`src/rtl/avl_mm_bridge_if.sv`:
```
// Avalon-MM bus bundle between the load/store bridge (master) and the interconnect (slave).
interface avl_mm_bridge_if #(
  parameter int DATA_WIDTH = 32,
  parameter int ADDR_WIDTH = 32
) ();
  logic [ADDR_WIDTH-1:0]   address;
  logic [DATA_WIDTH-1:0]   writedata;
  logic [DATA_WIDTH/8-1:0] byteenable;
  logic                    read;
  logic                    write;
  logic [DATA_WIDTH-1:0]   readdata;
  logic                    waitrequest;

  modport master (
    output address, writedata, byteenable, read, write,
    input  readdata, waitrequest
  );

  modport slave (
    input  address, writedata, byteenable, read, write,
    output readdata, waitrequest
  );
endinterface

```
`src/rtl/avl_mm_bridge.sv`:
```
// Registered core-to-Avalon-MM master bridge for the RISC-V load/store stage (32/64-bit).
// Define AVL_MM_BRIDGE_MISALIGN_EN to split word-crossing accesses into two bus beats.
module avl_mm_bridge #(
  parameter int DATA_WIDTH = 32,
  parameter int ADDR_WIDTH = 32
) (
  input  logic                  clk,
  input  logic                  reset,
  input  logic [2:0]            mode,
  input  logic [ADDR_WIDTH-1:0] addr,
  input  logic [DATA_WIDTH-1:0] data2write,
  input  logic [1:0]            rw,
  output logic                  stall,
  output logic [DATA_WIDTH-1:0] data2read,
  output logic                  err,
  avl_mm_bridge_if.master       avl
);
  localparam int NB  = DATA_WIDTH / 8;
  localparam int OW  = $clog2(NB);
  localparam int BW2 = 2 * NB;

`ifdef AVL_MM_BRIDGE_MISALIGN_EN
  typedef enum logic [1:0] {IDLE = 2'd0, BEAT0 = 2'd1, BEAT1 = 2'd2, DONE = 2'd3} state_t;
`else
  typedef enum logic [1:0] {IDLE = 2'd0, BEAT0 = 2'd1, DONE = 2'd3} state_t;
`endif

  state_t state, next_state;

  logic [2:0]            mode_q;
  logic [OW-1:0]         off_q;
  logic                  is_read;
  logic [3:0]            req_size;
  logic [OW-1:0]         req_off;
  logic [4:0]            req_end;
  logic                  req_cross;
  logic                  req_illegal;
  logic                  base_illegal;
  logic [NB-1:0]         be_first;
  logic [DATA_WIDTH-1:0] raw;
  logic [DATA_WIDTH-1:0] ext;

`ifdef AVL_MM_BRIDGE_MISALIGN_EN
  localparam int OW1 = OW + 1;
  logic [DATA_WIDTH-1:0]   data_q;
  logic [DATA_WIDTH-1:0]   lo_q;
  logic [3:0]              q_size;
  logic [4:0]              q_end;
  logic                    q_cross;
  logic [OW:0]             rem;
  logic [NB-1:0]           be_second;
  logic [2*DATA_WIDTH-1:0] cat;
`endif

  always_comb begin
    req_size     = 4'd1 << mode[1:0];
    req_off      = addr[OW-1:0];
    req_end      = 5'(req_off) + 5'(req_size);
    req_cross    = req_end > 5'(NB);
    base_illegal = (rw == 2'b11) || (mode == 3'b111) ||
                   ((DATA_WIDTH == 32) && ((mode == 3'b011) || (mode == 3'b110)));
`ifdef AVL_MM_BRIDGE_MISALIGN_EN
    req_illegal  = base_illegal;
`else
    req_illegal  = base_illegal || req_cross;
`endif
    be_first     = NB'(((BW2'(1) << req_size) - BW2'(1)) << req_off);
  end

  // Beat-0 lanes sit below beat-1 lanes, so one shift by the offset assembles either case.
`ifdef AVL_MM_BRIDGE_MISALIGN_EN
  always_comb begin
    q_size    = 4'd1 << mode_q[1:0];
    q_end     = 5'(off_q) + 5'(q_size);
    q_cross   = q_end > 5'(NB);
    rem       = OW1'(NB) - OW1'(off_q);
    be_second = (NB'(1) << (q_end - 5'(NB))) - NB'(1);
    cat       = (state == BEAT1) ? {avl.readdata, lo_q} : {{DATA_WIDTH{1'b0}}, avl.readdata};
    raw       = DATA_WIDTH'(cat >> {off_q, 3'b000});
  end
`else
  always_comb begin
    raw = avl.readdata >> {off_q, 3'b000};
  end
`endif

  always_comb begin
    case (mode_q)
      3'b000:  ext = DATA_WIDTH'($signed(raw[7:0]));
      3'b001:  ext = DATA_WIDTH'($signed(raw[15:0]));
      3'b010:  ext = DATA_WIDTH'($signed(raw[31:0]));
      3'b011:  ext = raw;
      3'b100:  ext = DATA_WIDTH'(raw[7:0]);
      3'b101:  ext = DATA_WIDTH'(raw[15:0]);
      3'b110:  ext = DATA_WIDTH'(raw[31:0]);
      default: ext = '0;
    endcase
  end

  always_ff @(posedge clk) begin
    if (!reset) state <= IDLE;
    else        state <= next_state;
  end

  always_comb begin
    next_state = state;
    case (state)
      IDLE: if (rw != 2'b00) next_state = req_illegal ? DONE : BEAT0;
      BEAT0: begin
        if (!avl.waitrequest) begin
`ifdef AVL_MM_BRIDGE_MISALIGN_EN
          next_state = q_cross ? BEAT1 : DONE;
`else
          next_state = DONE;
`endif
        end
      end
`ifdef AVL_MM_BRIDGE_MISALIGN_EN
      BEAT1: if (!avl.waitrequest) next_state = DONE;
`endif
      DONE:    next_state = IDLE;
      default: next_state = IDLE;
    endcase
  end

  always_comb begin
    stall = reset && (state != DONE) && ((state != IDLE) || (rw != 2'b00));
  end

  // Avalon outputs are registered and change only on capture or on a beat being accepted.
  always_ff @(posedge clk) begin
    if (!reset) begin
      avl.address    <= '0;
      avl.writedata  <= '0;
      avl.byteenable <= '0;
      avl.read       <= 1'b0;
      avl.write      <= 1'b0;
      err            <= 1'b0;
      data2read      <= '0;
      mode_q         <= '0;
      off_q          <= '0;
      is_read        <= 1'b0;
`ifdef AVL_MM_BRIDGE_MISALIGN_EN
      data_q         <= '0;
      lo_q           <= '0;
`endif
    end else begin
      err <= 1'b0;
      case (state)
        IDLE: begin
          if (rw != 2'b00) begin
            mode_q  <= mode;
            off_q   <= req_off;
            is_read <= rw[1];
`ifdef AVL_MM_BRIDGE_MISALIGN_EN
            data_q  <= data2write;
`endif
            if (req_illegal) begin
              err       <= 1'b1;
              data2read <= '0;
            end else begin
              avl.address    <= {addr[ADDR_WIDTH-1:OW], {OW{1'b0}}};
              avl.byteenable <= be_first;
              avl.writedata  <= data2write << {req_off, 3'b000};
              avl.read       <= rw[1];
              avl.write      <= rw[0];
            end
          end
        end
        BEAT0: begin
          if (!avl.waitrequest) begin
`ifdef AVL_MM_BRIDGE_MISALIGN_EN
            lo_q <= avl.readdata;
            if (q_cross) begin
              avl.address    <= avl.address + ADDR_WIDTH'(NB);
              avl.byteenable <= be_second;
              avl.writedata  <= data_q >> {rem, 3'b000};
            end else begin
              avl.read  <= 1'b0;
              avl.write <= 1'b0;
              data2read <= is_read ? ext : '0;
            end
`else
            avl.read  <= 1'b0;
            avl.write <= 1'b0;
            data2read <= is_read ? ext : '0;
`endif
          end
        end
`ifdef AVL_MM_BRIDGE_MISALIGN_EN
        BEAT1: begin
          if (!avl.waitrequest) begin
            avl.read  <= 1'b0;
            avl.write <= 1'b0;
            data2read <= is_read ? ext : '0;
          end
        end
`endif
        default: ;
      endcase
    end
  end
endmodule

```
`src/flat_wrapper.sv`:
```
// flat-port wrapper written by rule: the top's interface ports become plain ports
module avl_mm_bridge_flat 
#(
  parameter int DATA_WIDTH = 32,
  parameter int ADDR_WIDTH = 32
)
  (clk, reset, mode, addr, data2write, rw, stall, data2read, err, avl_address, avl_writedata, avl_byteenable, avl_read, avl_write, avl_readdata, avl_waitrequest);
  avl_mm_bridge_if #(.DATA_WIDTH(DATA_WIDTH), .ADDR_WIDTH(ADDR_WIDTH)) avl_i ();
  input  logic clk;
  input  logic reset;
  input  logic [2:0] mode;
  input  logic [ADDR_WIDTH-1:0] addr;
  input  logic [DATA_WIDTH-1:0] data2write;
  input  logic [1:0] rw;
  output logic stall;
  output logic [DATA_WIDTH-1:0] data2read;
  output logic err;
  output wire logic [$bits(avl_i.address)-1:0] avl_address;
  output wire logic [$bits(avl_i.writedata)-1:0] avl_writedata;
  output wire logic [$bits(avl_i.byteenable)-1:0] avl_byteenable;
  output wire logic [$bits(avl_i.read)-1:0] avl_read;
  output wire logic [$bits(avl_i.write)-1:0] avl_write;
  input wire logic [$bits(avl_i.readdata)-1:0] avl_readdata;
  input wire logic [$bits(avl_i.waitrequest)-1:0] avl_waitrequest;
  assign avl_address = avl_i.address;
  assign avl_writedata = avl_i.writedata;
  assign avl_byteenable = avl_i.byteenable;
  assign avl_read = avl_i.read;
  assign avl_write = avl_i.write;
  assign avl_i.readdata = avl_readdata;
  assign avl_i.waitrequest = avl_waitrequest;
  avl_mm_bridge #(.DATA_WIDTH(DATA_WIDTH), .ADDR_WIDTH(ADDR_WIDTH)) u_core (.clk(clk), .reset(reset), .mode(mode), .addr(addr), .data2write(data2write), .rw(rw), .stall(stall), .data2read(data2read), .err(err), .avl(avl_i));
endmodule
```
`config.mk`:
```
export PLATFORM = asap7
export DESIGN_NAME = avl_mm_bridge_flat
export DESIGN_NICKNAME = d
export VERILOG_FILES = /design/src/rtl/avl_mm_bridge_if.sv /design/src/rtl/avl_mm_bridge.sv /design/src/flat_wrapper.sv
export SDC_FILE = /design/constraint.sdc
export NUM_CORES = 1
export LEC_CHECK = 0
export ABC_AREA = 1
export BUFFER_PORTS_ARGS = -buffer_cell BUFx2_ASAP7_75t_R
export CORE_MARGIN = 1
export CORE_UTILIZATION = 25
export CORNER = TC
export DETAILED_ROUTE_END_ITERATION = 6
export PLACE_DENSITY = 0.57
export SLEW_MARGIN = 20
export SYNTH_ARGS = -nofsm -noshare
export SYNTH_HDL_FRONTEND = slang
export SYNTH_SLANG_ARGS = --single-unit
```
`constraint.sdc`:
```
# times in ps, capacitances in fF
create_clock -name clk -period 240 [get_ports clk]
set_clock_uncertainty 5 [all_clocks]
set_input_delay 12 -clock clk [delete_from_list [all_inputs] [get_ports clk]]
set_output_delay 12 -clock clk [all_outputs]
set_load 2 [all_outputs]
```
==> results.toml, run 1 <==
[floorplanning]
io_pins = 208
coreArea_um2 = 370.6
rows = 71
die_x_um = 21.37
die-area_um2 = 456.8
initial_core_util_pct = 25.32
die_h_um = 21.37

[route]
drt_iter0_markers = 90
via_per_inst = 6.039
wl_mm = 2.813
drc_errors = 0
wl_per_cell_um = 2.002
antenna_left = 0
vias = 8485
first_pass_iters = 4

[sta]
hold_ws_ps = 3.183
finalSetupViolCount = 101
fin_crit_ps = 269.6
setup_slack_ps = -29.59
final-hold-violation-count = 0
fin_crit_sh_pct = 112.3
slew-limit-headroom_pct = 66.01
fmax_mhz = 3709
finalMaxSlewViolations = 0
tightestPinTransition_ps = 108.8
rsz0062_at_grt = "true"

[worst_setup_path]
critPathSlowestCell = "DFFHQNx1"
critPathKind = "reg2reg"
start_kind = "flop"
cpMostUsedCell = "BUFx6f"
rr_worst_depth = 9
path_max_fanout = 7
cp.arrival_ps = 319
crit_start = "u_core.off_q[0]"
slowest_delay_ps = 75
critPathCaptureType = "flop"
r2r-end = "u_core.data2read[27]"
rr_startpoint = "u_core.off_q[0]"
rrSetupSlack_ps = -30
crit_required_ps = 290
path_cells = "BUFx6f -> BUFx6f -> OAI21x1 -> AOI21x1 -> OAI21x1 -> BUFx6f -> NAND3x1 -> NAND2x1 -> AOI21x1"

[power]
power_density_nw_per_um2 = 11550
vdd_drop_max_v = 0.003821
p_leak_nw = 135.6

[global_route]
grt_pass1_wl_mm = 4.161
grt_start_max_net_pins = 48
grt_pass1_vias = 8027
grt.total_usage_pct = 7.204
grt_overflow_total = 0

[hold_path]
min_path_type = "in2reg"
hold_end = "u_core.data2read[7]"
hold_path_startpoint = "avl_readdata[7]"
hold_depth = 6

[synthesis]
syn_area_per_cell_um2 = 0.1174
synth_cells = 799
yosys_warnings = 1
synth-seq-cells = 109
synth_area_um2 = 93.82
yosysSeqAreaShare_pct = 33.88
synth.area.top_cells = "DFFHQNx1 (34%), AOI21x1 (13%), NAND2x1 (12%)"
yosys.area.top_type_share_pct = 33.88
yosysTopAreaCell = "DFFHQNx1"
synth_cell_types = 27

[clock_tree]
clk_latency_ps = 70
cts_buffers = 9
cts_buffer_depth = 2
path_clk_slew_ps = 32
cts.sinks = 109
cts_tree = "done"
cts_root_buf = "BUFx4"
h-tree-depth = 3

[final_layout]
n_antenna_cell = 0
drive_gt1_share_pct = 50.51
n_fill_cell = 1741
area_growth_pct = 50.33
nNetsFinal = 1363
fin_util_pct = 38.06

[outcome]
violations = "setup timing"
status = "finished, violations left"

[placement]
hpwl_mm = 1.940
gp_congestion = 0.5451
place_ws_ps = -16.10
portBuffers = 205

[job]
maxCapViolations = 0
-- state kept, by name, indices dropped and copies added (netlist names) --
signal / cells
u_core.is_read: 1
u_core.off_q: 2
u_core.avl.write: 1
u_core.avl.byteenable: 4
u_core.avl.writedata: 32
u_core.avl.address: 30
u_core.mode_q: 3
u_core.state: 2
u_core.avl.read: 1
u_core.err: 1
u_core.data2read: 32
-- cell usage after synthesis, drive strengths merged --
cell type	n
OAI21	52
NAND2	129
DFFHQN	109
AND2	53
XOR2	1
BUF	54
INV	133
NOR2	27
AND3	10
AOI22	8
NAND3	17
AOI21	102
OA21	24
AO21	60
OR3	7
OA211	3
TIELO	1
NOR3	2
AO22	7
-- worst max path at each step --
| stage | end | slack (ps) | cells past startpoint |
|---|---|---|---|
| floorplan | u_core.avl.writedata[17] | -29 | 7 |
| global placement | u_core.avl.writedata[4] | -18 | 8 |
| detailed placement | u_core.avl.writedata[4] | -16 | 8 |
| CTS | stall | -28 | 5 |
| global route | u_core.data2read[26] | -40 | 9 |
| finish | u_core.data2read[27] | -30 | 9 |
-- final cells by class --
class	instances	area, µm²	share of cell area [%]
Clock inverter	3	0.3208	0.2274
Tap cell	142	4.141	2.936
Clock buffer	12	1.545	1.096
Timing Repair Buffer	500	42.60	30.20
Tie cell	2	0.08748	0.06202
Inverter	133	5.949	4.217
Sequential cell	109	31.78	22.53
Multi-Input combinational cell	504	54.62	38.72
-- cell usage in the layout (no fill, tap or decap), types with 11 or more instances in the layout --
master    netlist  final
BUFx2          29    401
INVx1         130    128
NAND2x1       128    117
DFFHQNx1      109    109
AOI21x1       102    102
AO21x1         60     57
OAI21x1        52     52
BUFx3          15     47
AND2x2         52     44
BUFx6f          7     38
OA21x2         24     24
NOR2x1         25     23
NAND2x2         1     13
NAND3x2         0     12
BUFx4           0     11
-- timing repair --
| item | 4_1_cts | 5_1_grt |
|---|---|---|
| resized for setup | 24 | 67 |
| endpoints found under the hold margin | 84 | 7 |
| gates cloned | 4 | 8 |
| setup buffers | 7 | 6 |
| setup endpoints to repair | 90 | 103 |
| pin swaps | 7 | 30 |
| hold buffers | 190 | 7 |
-- layer usage --
metal  GRT usage, %  wire [µm]
M7                0          0
M6                0          0
M5            1.874        103
M4            3.309        303
M3            14.07       1324
M2            15.89       1082
-- worst max-delay path: cells and delay by family (launching register included) --
kind,cells,cell delay [ps]
compound gates,4,61
buf+inv,3,78
flops,1,75
simple gates,2,31
-- where the power goes --
part | switching [mW] | internal, mW | total (mW)
registers | 0.0219 | 0.588 | 0.609
clock network | 0.194 | 0.130 | 0.324
logic | 0.347 | 0.349 | 0.696
-- per-stage QoR --
| stage | power, mW | cells | setup TNS (ps) | instance area (µm²) |
|---|---|---|---|---|
| after floorplan | 1.021 | 800 | -2630 | 94.39 |
| after global placement | 1.172 | 1169 | -680.8 | 117.0 |
| after detailed placement | 1.172 | 1169 | -641.6 | 117.0 |
| after CTS | 1.561 | 1385 | -1958 | 134.6 |
| after global routing | 1.685 | 1405 | -3061 | 141.0 |
| final | 1.629 | 1405 | -2058 | 141.0 |
-- cells by family (layout without fill, tap and decap cells) --
| kind of cell | after synthesis | after routing | synth area share (%) |
|---|---|---|---|
| other cells | 1 | 2 | 0.04662 |
| compound gates | 256 | 256 | 29.95 |
| xor+xnor | 1 | 1 | 0.1709 |
| buf+inv | 187 | 648 | 11.39 |
| flops | 109 | 109 | 33.88 |
| simple gates | 245 | 247 | 24.57 |
Note: power is estimated with default switching activity, not from simulation.
==> run 2: changes to the inputs <==
--- a/config.mk
+++ b/config.mk
@@ -12,6 +12,7 @@
 export CORNER = TC
 export DETAILED_ROUTE_END_ITERATION = 6
 export PLACE_DENSITY = 0.57
+export REMOVE_ABC_BUFFERS = 1
 export SLEW_MARGIN = 20
 export SYNTH_ARGS = -nofsm -noshare
 export SYNTH_HDL_FRONTEND = slang
==> run 2 against run 1 <==
  * The flow still finishes with violations (setup timing)
  * Non-clock buffer count up 47
  * Register-to-register slack lost 4 ps
  * Maximum frequency shrank 3.4%
  * Critical path depth fell by 4
  * Clock power is 13% lower
  * First-iteration DRC count decreased by 10%
  * Core utilization rose by 1.3 points
  * Cell count up 3.3%
  * Sequential power about the same
  * Sequential share of layout area down 0.74 points
==> results.toml, run 2 (synthesis gave the netlist of run 1 again) <==
[power]
switching_share_pct = 36.21
p_leak_nw = 140.7
clkPwrFrac_pct = 17.4
switching_power_mw = 0.5876
power_density_nw_per_um2 = 11130
vdd_drop_max_v = 0.003304
seqPwrFrac_pct = 37.5
internal-power_mw = 1.035
power_frac_comb_pct = 45.1

[route]
via_per_inst = 5.878
vias = 8529
wl_mm = 2.771
dr_wl_m3_mm = 1.347
dr_wl_m4_um = 276
drt_iter0_markers = 81
first_pass_iters = 4
antenna_left = 0
wl_m2_mm = 1.029
drc_errors = 0
wl_per_cell_um = 1.910

[final_layout]
nNetsFinal = 1409
n_fill_cell = 1753
ff_latch_area_um2 = 31.78
drive_gt1_share_pct = 54.85
final_common_cell = "BUFx2"
reg_top3 = "u_core.avl.writedata (32), u_core.data2read (32), u_core.avl.address (30)"
n_antenna_cell = 0
area_growth_pct = 55.43
final_cell_mix = "BUFx2 (445), INVx1 (127), DFFHQNx1 (109)"
multi_input_area_um2 = 55.99
final_cells = 1451

[worst_setup_path]
critPathSlowestCell = "OA211x2"
path_cells = "BUFx2 -> BUFx2 -> BUFx6f -> OA211x2 -> BUFx6f"
slowest_delay_ps = 98
critPathKind = "in2out"
start_kind = "primary input"
crit_required_ps = 223
critical-path-top-delay-family = "compound AO/OA/AOI/OAI gates"
critPathCaptureType = "output pin"
crit_buf_inv = 4
path_max_fanout = 47
cp.arrival_ps = 262
rrSetupSlack_ps = -34

[global_route]
grt_overflow_total = 0
use_m4_pct = 3.514
use_m2_pct = 15.28
grt.total_usage_pct = 7.383
grt_start_max_net_pins = 48
grt_busiest_layer = "M2"
grt_pass1_vias = 8401
gr-usage-m3_pct = 14.89
grt_pass1_wl_mm = 4.243

[hold_path]
min_path_type = "in2reg"

[floorplanning]
coreArea_um2 = 370.6
io_pins = 208
die-area_um2 = 456.8
rows = 71
die_x_um = 21.37
initial_core_util_pct = 25.32
die_h_um = 21.37

[sta]
final-hold-violation-count = 0
fin_crit_ps = 279.2
finalSetupViolCount = 101
fmax_mhz = 3582
fin_crit_sh_pct = 116.3
tightestPinTransition_ps = 221.9
setup_slack_ps = -39.19
slew-limit-headroom_pct = 30.65
rsz0062_at_grt = "true"
tns_ps = -2456
finalMaxSlewViolations = 0

[clock_tree]
path_clk_slew_ps = 32
cts.sinks = 109
cts_buffer_depth = 2
cts_tree = "done"
h-tree-depth = 3
clk_latency_ps = 72
cts_buffers = 9
cts_root_buf = "BUFx4"

[placement]
portBuffers = 205
dp_cells = 1163
gp_congestion = 0.5455
hpwl_mm = 1.867

[outcome]
violations = "setup timing"
status = "finished, violations left"

[job]
maxCapViolations = 0
-- run 2: changes by cell type in the layout (fill, tap and decap cells not counted), moves of 7 or more --
cell	previous run	this run
AND2x2	44	51
NAND2x1	117	76
AND2x4	9	2
BUFx3	47	56
BUFx6f	38	31
BUFx2	401	445
NAND2x2	13	53
-- run 2: path summary, 6_finish.rpt --
check / from / cells past startpoint / end
hold / removal: avl_readdata[21] / 7 / u_core.data2read[13]
setup reg to reg: u_core.state[1] / 10 / u_core.avl.writedata[0]
hold reg to reg: u_core.avl.address[9] / 1 / u_core.avl.address[9]
setup / recovery: reset / 5 / stall
-- run 2: area by class of cell --
| cell class | instances | share of cell area [%] |
|---|---|---|
| clock buffers | 11 | 0.7299 |
| clock inverters | 4 | 0.4199 |
| inverters | 133 | 4.199 |
| multi-input cells | 503 | 38.39 |
| flip-flops and latches | 109 | 21.80 |
| well taps | 142 | 2.839 |
| tie cells | 2 | 0.05999 |
| repair buffers | 547 | 31.56 |
-- run 2: worst min-delay path: cells and delay by family --
kind	cells	cell delay, ps
AOI/OAI and AO/OA	3	33
and+or+nand+nor	3	37
buffers and inverters	1	17
-- run 2: stage by stage --
stage	total power [mW]	utilization [%]	hold WS (ps)	worst slack [ps]	area (µm²)
floorplan	0.9812	-	7.461	-250.8	89.07
global placement	1.168	31.30	33.07	-15.91	116.0
detailed placement	1.169	31.30	33.37	-15.98	116.0
CTS	1.601	38.52	0.1194	-33.10	142.8
global route	1.682	39.35	1.166	-43.69	145.8
finish	1.623	39.35	6.697	-39.19	145.8
-- run 2: repair_timing --
action | in CTS | in global routing
endpoints found under the setup margin | 80 | 101
gates resized for setup | 92 | 33
endpoints found under the hold margin | 91 | 4
hold buffers | 234 | 4
setup buffers | 15 | 9
pin swaps | 41 | 45
cloned | 10 | 3
-- run 2: power by group through the flow --
stage | Sequential (mW) | Clock, mW | Combinational, mW
2_1_floorplan | 0.642 | 0 | 0.340
3_3_place_gp | 0.634 | 0 | 0.534
3_5_place_dp | 0.634 | 0 | 0.535
4_1_cts | 0.609 | 0.293 | 0.699
5_1_grt | 0.611 | 0.306 | 0.765
6_report | 0.609 | 0.282 | 0.731
-- run 2: layer usage --
| metal | up-vias | part of all wire [%] |
|---|---|---|
| M1 | 3523 | - |
| M4 | 110 | 10 |
| M3 | 402 | 49 |
| M7 | - | 0 |
| M2 | 4494 | 37 |
| M6 | 0 | 0 |
| M5 | 0 | 4.3 |
==> run 3: changes to the inputs <==
--- a/config.mk
+++ b/config.mk
@@ -11,6 +11,7 @@
 export CORE_UTILIZATION = 25
 export CORNER = TC
 export DETAILED_ROUTE_END_ITERATION = 6
+export MAX_ROUTING_LAYER = M5
 export PLACE_DENSITY = 0.57
 export REMOVE_ABC_BUFFERS = 1
 export SLEW_MARGIN = 20
==> run 3 against run 2 <==
  * Sequential share of layout area is 0.52 points higher
  * Largest power group unchanged
  * Die area unchanged
  * The run still ends with setup timing unresolved
  * Cell count is 0.28% lower
==> results.toml, run 3 (synthesis gave the netlist of run 1 again) <==
[outcome]
status = "finished, violations left"
violations = "setup timing"

[clock_tree]
cts_tree = "done"
cts_root_buf = "BUFx4"
clk_latency_ps = 71
h-tree-depth = 3
cts.sinks = 109
cts_buffers = 9
path_clk_slew_ps = 36
cts_buffer_depth = 2

[sta]
tns_ps = -2371
final-hold-violation-count = 0
finalMaxSlewViolations = 0
setup_slack_ps = -32.57
finalSetupViolCount = 102
rsz0062_at_grt = "true"
fin_crit_ps = 272.6
fmax_mhz = 3669
tightestPinTransition_ps = 142.0
fin_crit_sh_pct = 113.6
slew-limit-headroom_pct = 55.62

[power]
seqPwrFrac_pct = 38.7
internal-power_mw = 1.012
power_density_nw_per_um2 = 11060
clkPwrFrac_pct = 18.6
switching_power_mw = 0.5624
switching_share_pct = 35.72
power_frac_comb_pct = 42.7
fin_total_pwr_mw = 1.575
vdd_drop_max_v = 0.003608
p_leak_nw = 136.9

[global_route]
grt_pass1_vias = 8418
grt.total_usage_pct = 9.617
grt_overflow_total = 0
grt_pass1_wl_mm = 4.237
grt_start_max_net_pins = 48

[route]
dr_wl_m4_um = 225
drt_iter0_markers = 56
antenna_left = 0
wl_m2_mm = 1.078
wl_per_cell_um = 1.907
dr_wl_m3_mm = 1.348
via_per_inst = 5.878
first_pass_iters = 4
vias = 8506
wl_mm = 2.760
drc_errors = 0

[worst_setup_path]
path_max_fanout = 7
slowest_delay_ps = 62
start_kind = "flop"
critPathCaptureType = "flop"
critPathKind = "reg2reg"
crit_required_ps = 301
path_cells = "AND2x4 -> BUFx6f -> OAI21x1 -> BUFx3 -> AND2x4 -> AO21x2 -> BUFx6f -> NAND2x1 -> AOI21x1"
critPathSlowestCell = "DFFHQNx1"
cp.arrival_ps = 334

[floorplanning]
coreArea_um2 = 370.6
die_x_um = 21.37
rows = 71
die_h_um = 21.37
initial_core_util_pct = 25.32
die-area_um2 = 456.8
io_pins = 208

[final_layout]
final_cell_mix = "BUFx2 (441), INVx1 (128), DFFHQNx1 (109)"
final_cells = 1447
reg_top3 = "u_core.avl.writedata (32), u_core.data2read (32), u_core.avl.address (30)"
area_growth_pct = 51.78
drive_gt1_share_pct = 51.57
n_antenna_cell = 0
fin_util_pct = 38.43
nNetsFinal = 1404
final_common_cell = "BUFx2"

[hold_path]
min_path_type = "in2reg"

[job]
maxCapViolations = 0

[placement]
hpwl_mm = 1.866
portBuffers = 205
gp_congestion = 0.5939
place_ws_ps = -15.05
dp_cells = 1161
## run 3: cell count changes in the layout (fill, tap and decap cells not counted), moves of 3 or more
| cell | before | now |
|---|---|---|
| BUFx3 | 56 | 50 |
| BUFx2 | 445 | 441 |
| NAND2x1 | 76 | 108 |
| NAND3x2 | 9 | 0 |
| NAND3x1 | 8 | 17 |
| AND2x2 | 51 | 48 |
| AND2x4 | 2 | 5 |
| NAND2x2 | 53 | 21 |
| BUFx6f | 31 | 40 |
| BUFx16f | 3 | 0 |
## run 3: through the flow
step / instance area [µm²] / hold slack (ps)
final: 142.4 / 5.333
after global routing: 142.4 / 0.3429
after CTS: 140.9 / 0.06602
after detailed placement: 115.6 / 33.69
after global placement: 115.6 / 32.95
after floorplan: 89.07 / 7.461
## run 3: worst paths after layout
kind	slack [ps]	cells after the start	to	startpoint
max	-33	9	u_core.data2read[17]	u_core.state[1]
min	5	6	u_core.avl.writedata[16]	data2write[16]
max reg2reg	-33	9	u_core.data2read[17]	u_core.state[1]
min reg2reg	47	1	u_core.avl.address[13]	u_core.avl.address[13]
## run 3: timing repair
action / in CTS / in global routing
gates cloned: 12 / 1
setup endpoints to repair: 92 / 103
hold endpoints to repair: 94 / 1
setup buffers: 20 / 4
gates resized for setup: 75 / 27
hold buffers: 234 / 1
pin swaps: 37 / 5
## run 3: cell type report
type | count | area [µm²]
fillers | 1742 | 228.2
multi-input cells | 503 | 53.17
repair buffers | 542 | 45.18
flip-flops and latches | 109 | 31.78
inverters | 133 | 6.022
well taps | 142 | 4.141
clock buffers | 11 | 1.064
clock inverters | 5 | 0.9477
tie cells | 2 | 0.08748
## run 3: per-layer routing
| layer | track usage (%) | share of wire, % | up-vias |
|---|---|---|---|
| M3 | 15.37 | 49 | 425 |
| M7 | - | 0 | - |
| M4 | 2.499 | 8.2 | 100 |
| M1 | - | - | 3522 |
| M2 | 15.76 | 39 | 4459 |
| M6 | - | 0 | 0 |
| M5 | 2.220 | 3.9 | 0 |
## run 3: critical path: cells and delay by family (launching register included)
family	cells	cell delay (ps)
buffers and inverters	3	69
and+or+nand+nor	3	64
AOI/OAI and AO/OA	3	63
DFF	1	62
## run 3: power by group through the flow
stage	Combinational, mW	Sequential, mW	Clock [mW]
global placement	0.531	0.633	0
finish	0.672	0.609	0.294
detailed placement	0.532	0.633	0
floorplan	0.340	0.642	0
CTS	0.662	0.609	0.303
global route	0.703	0.611	0.316
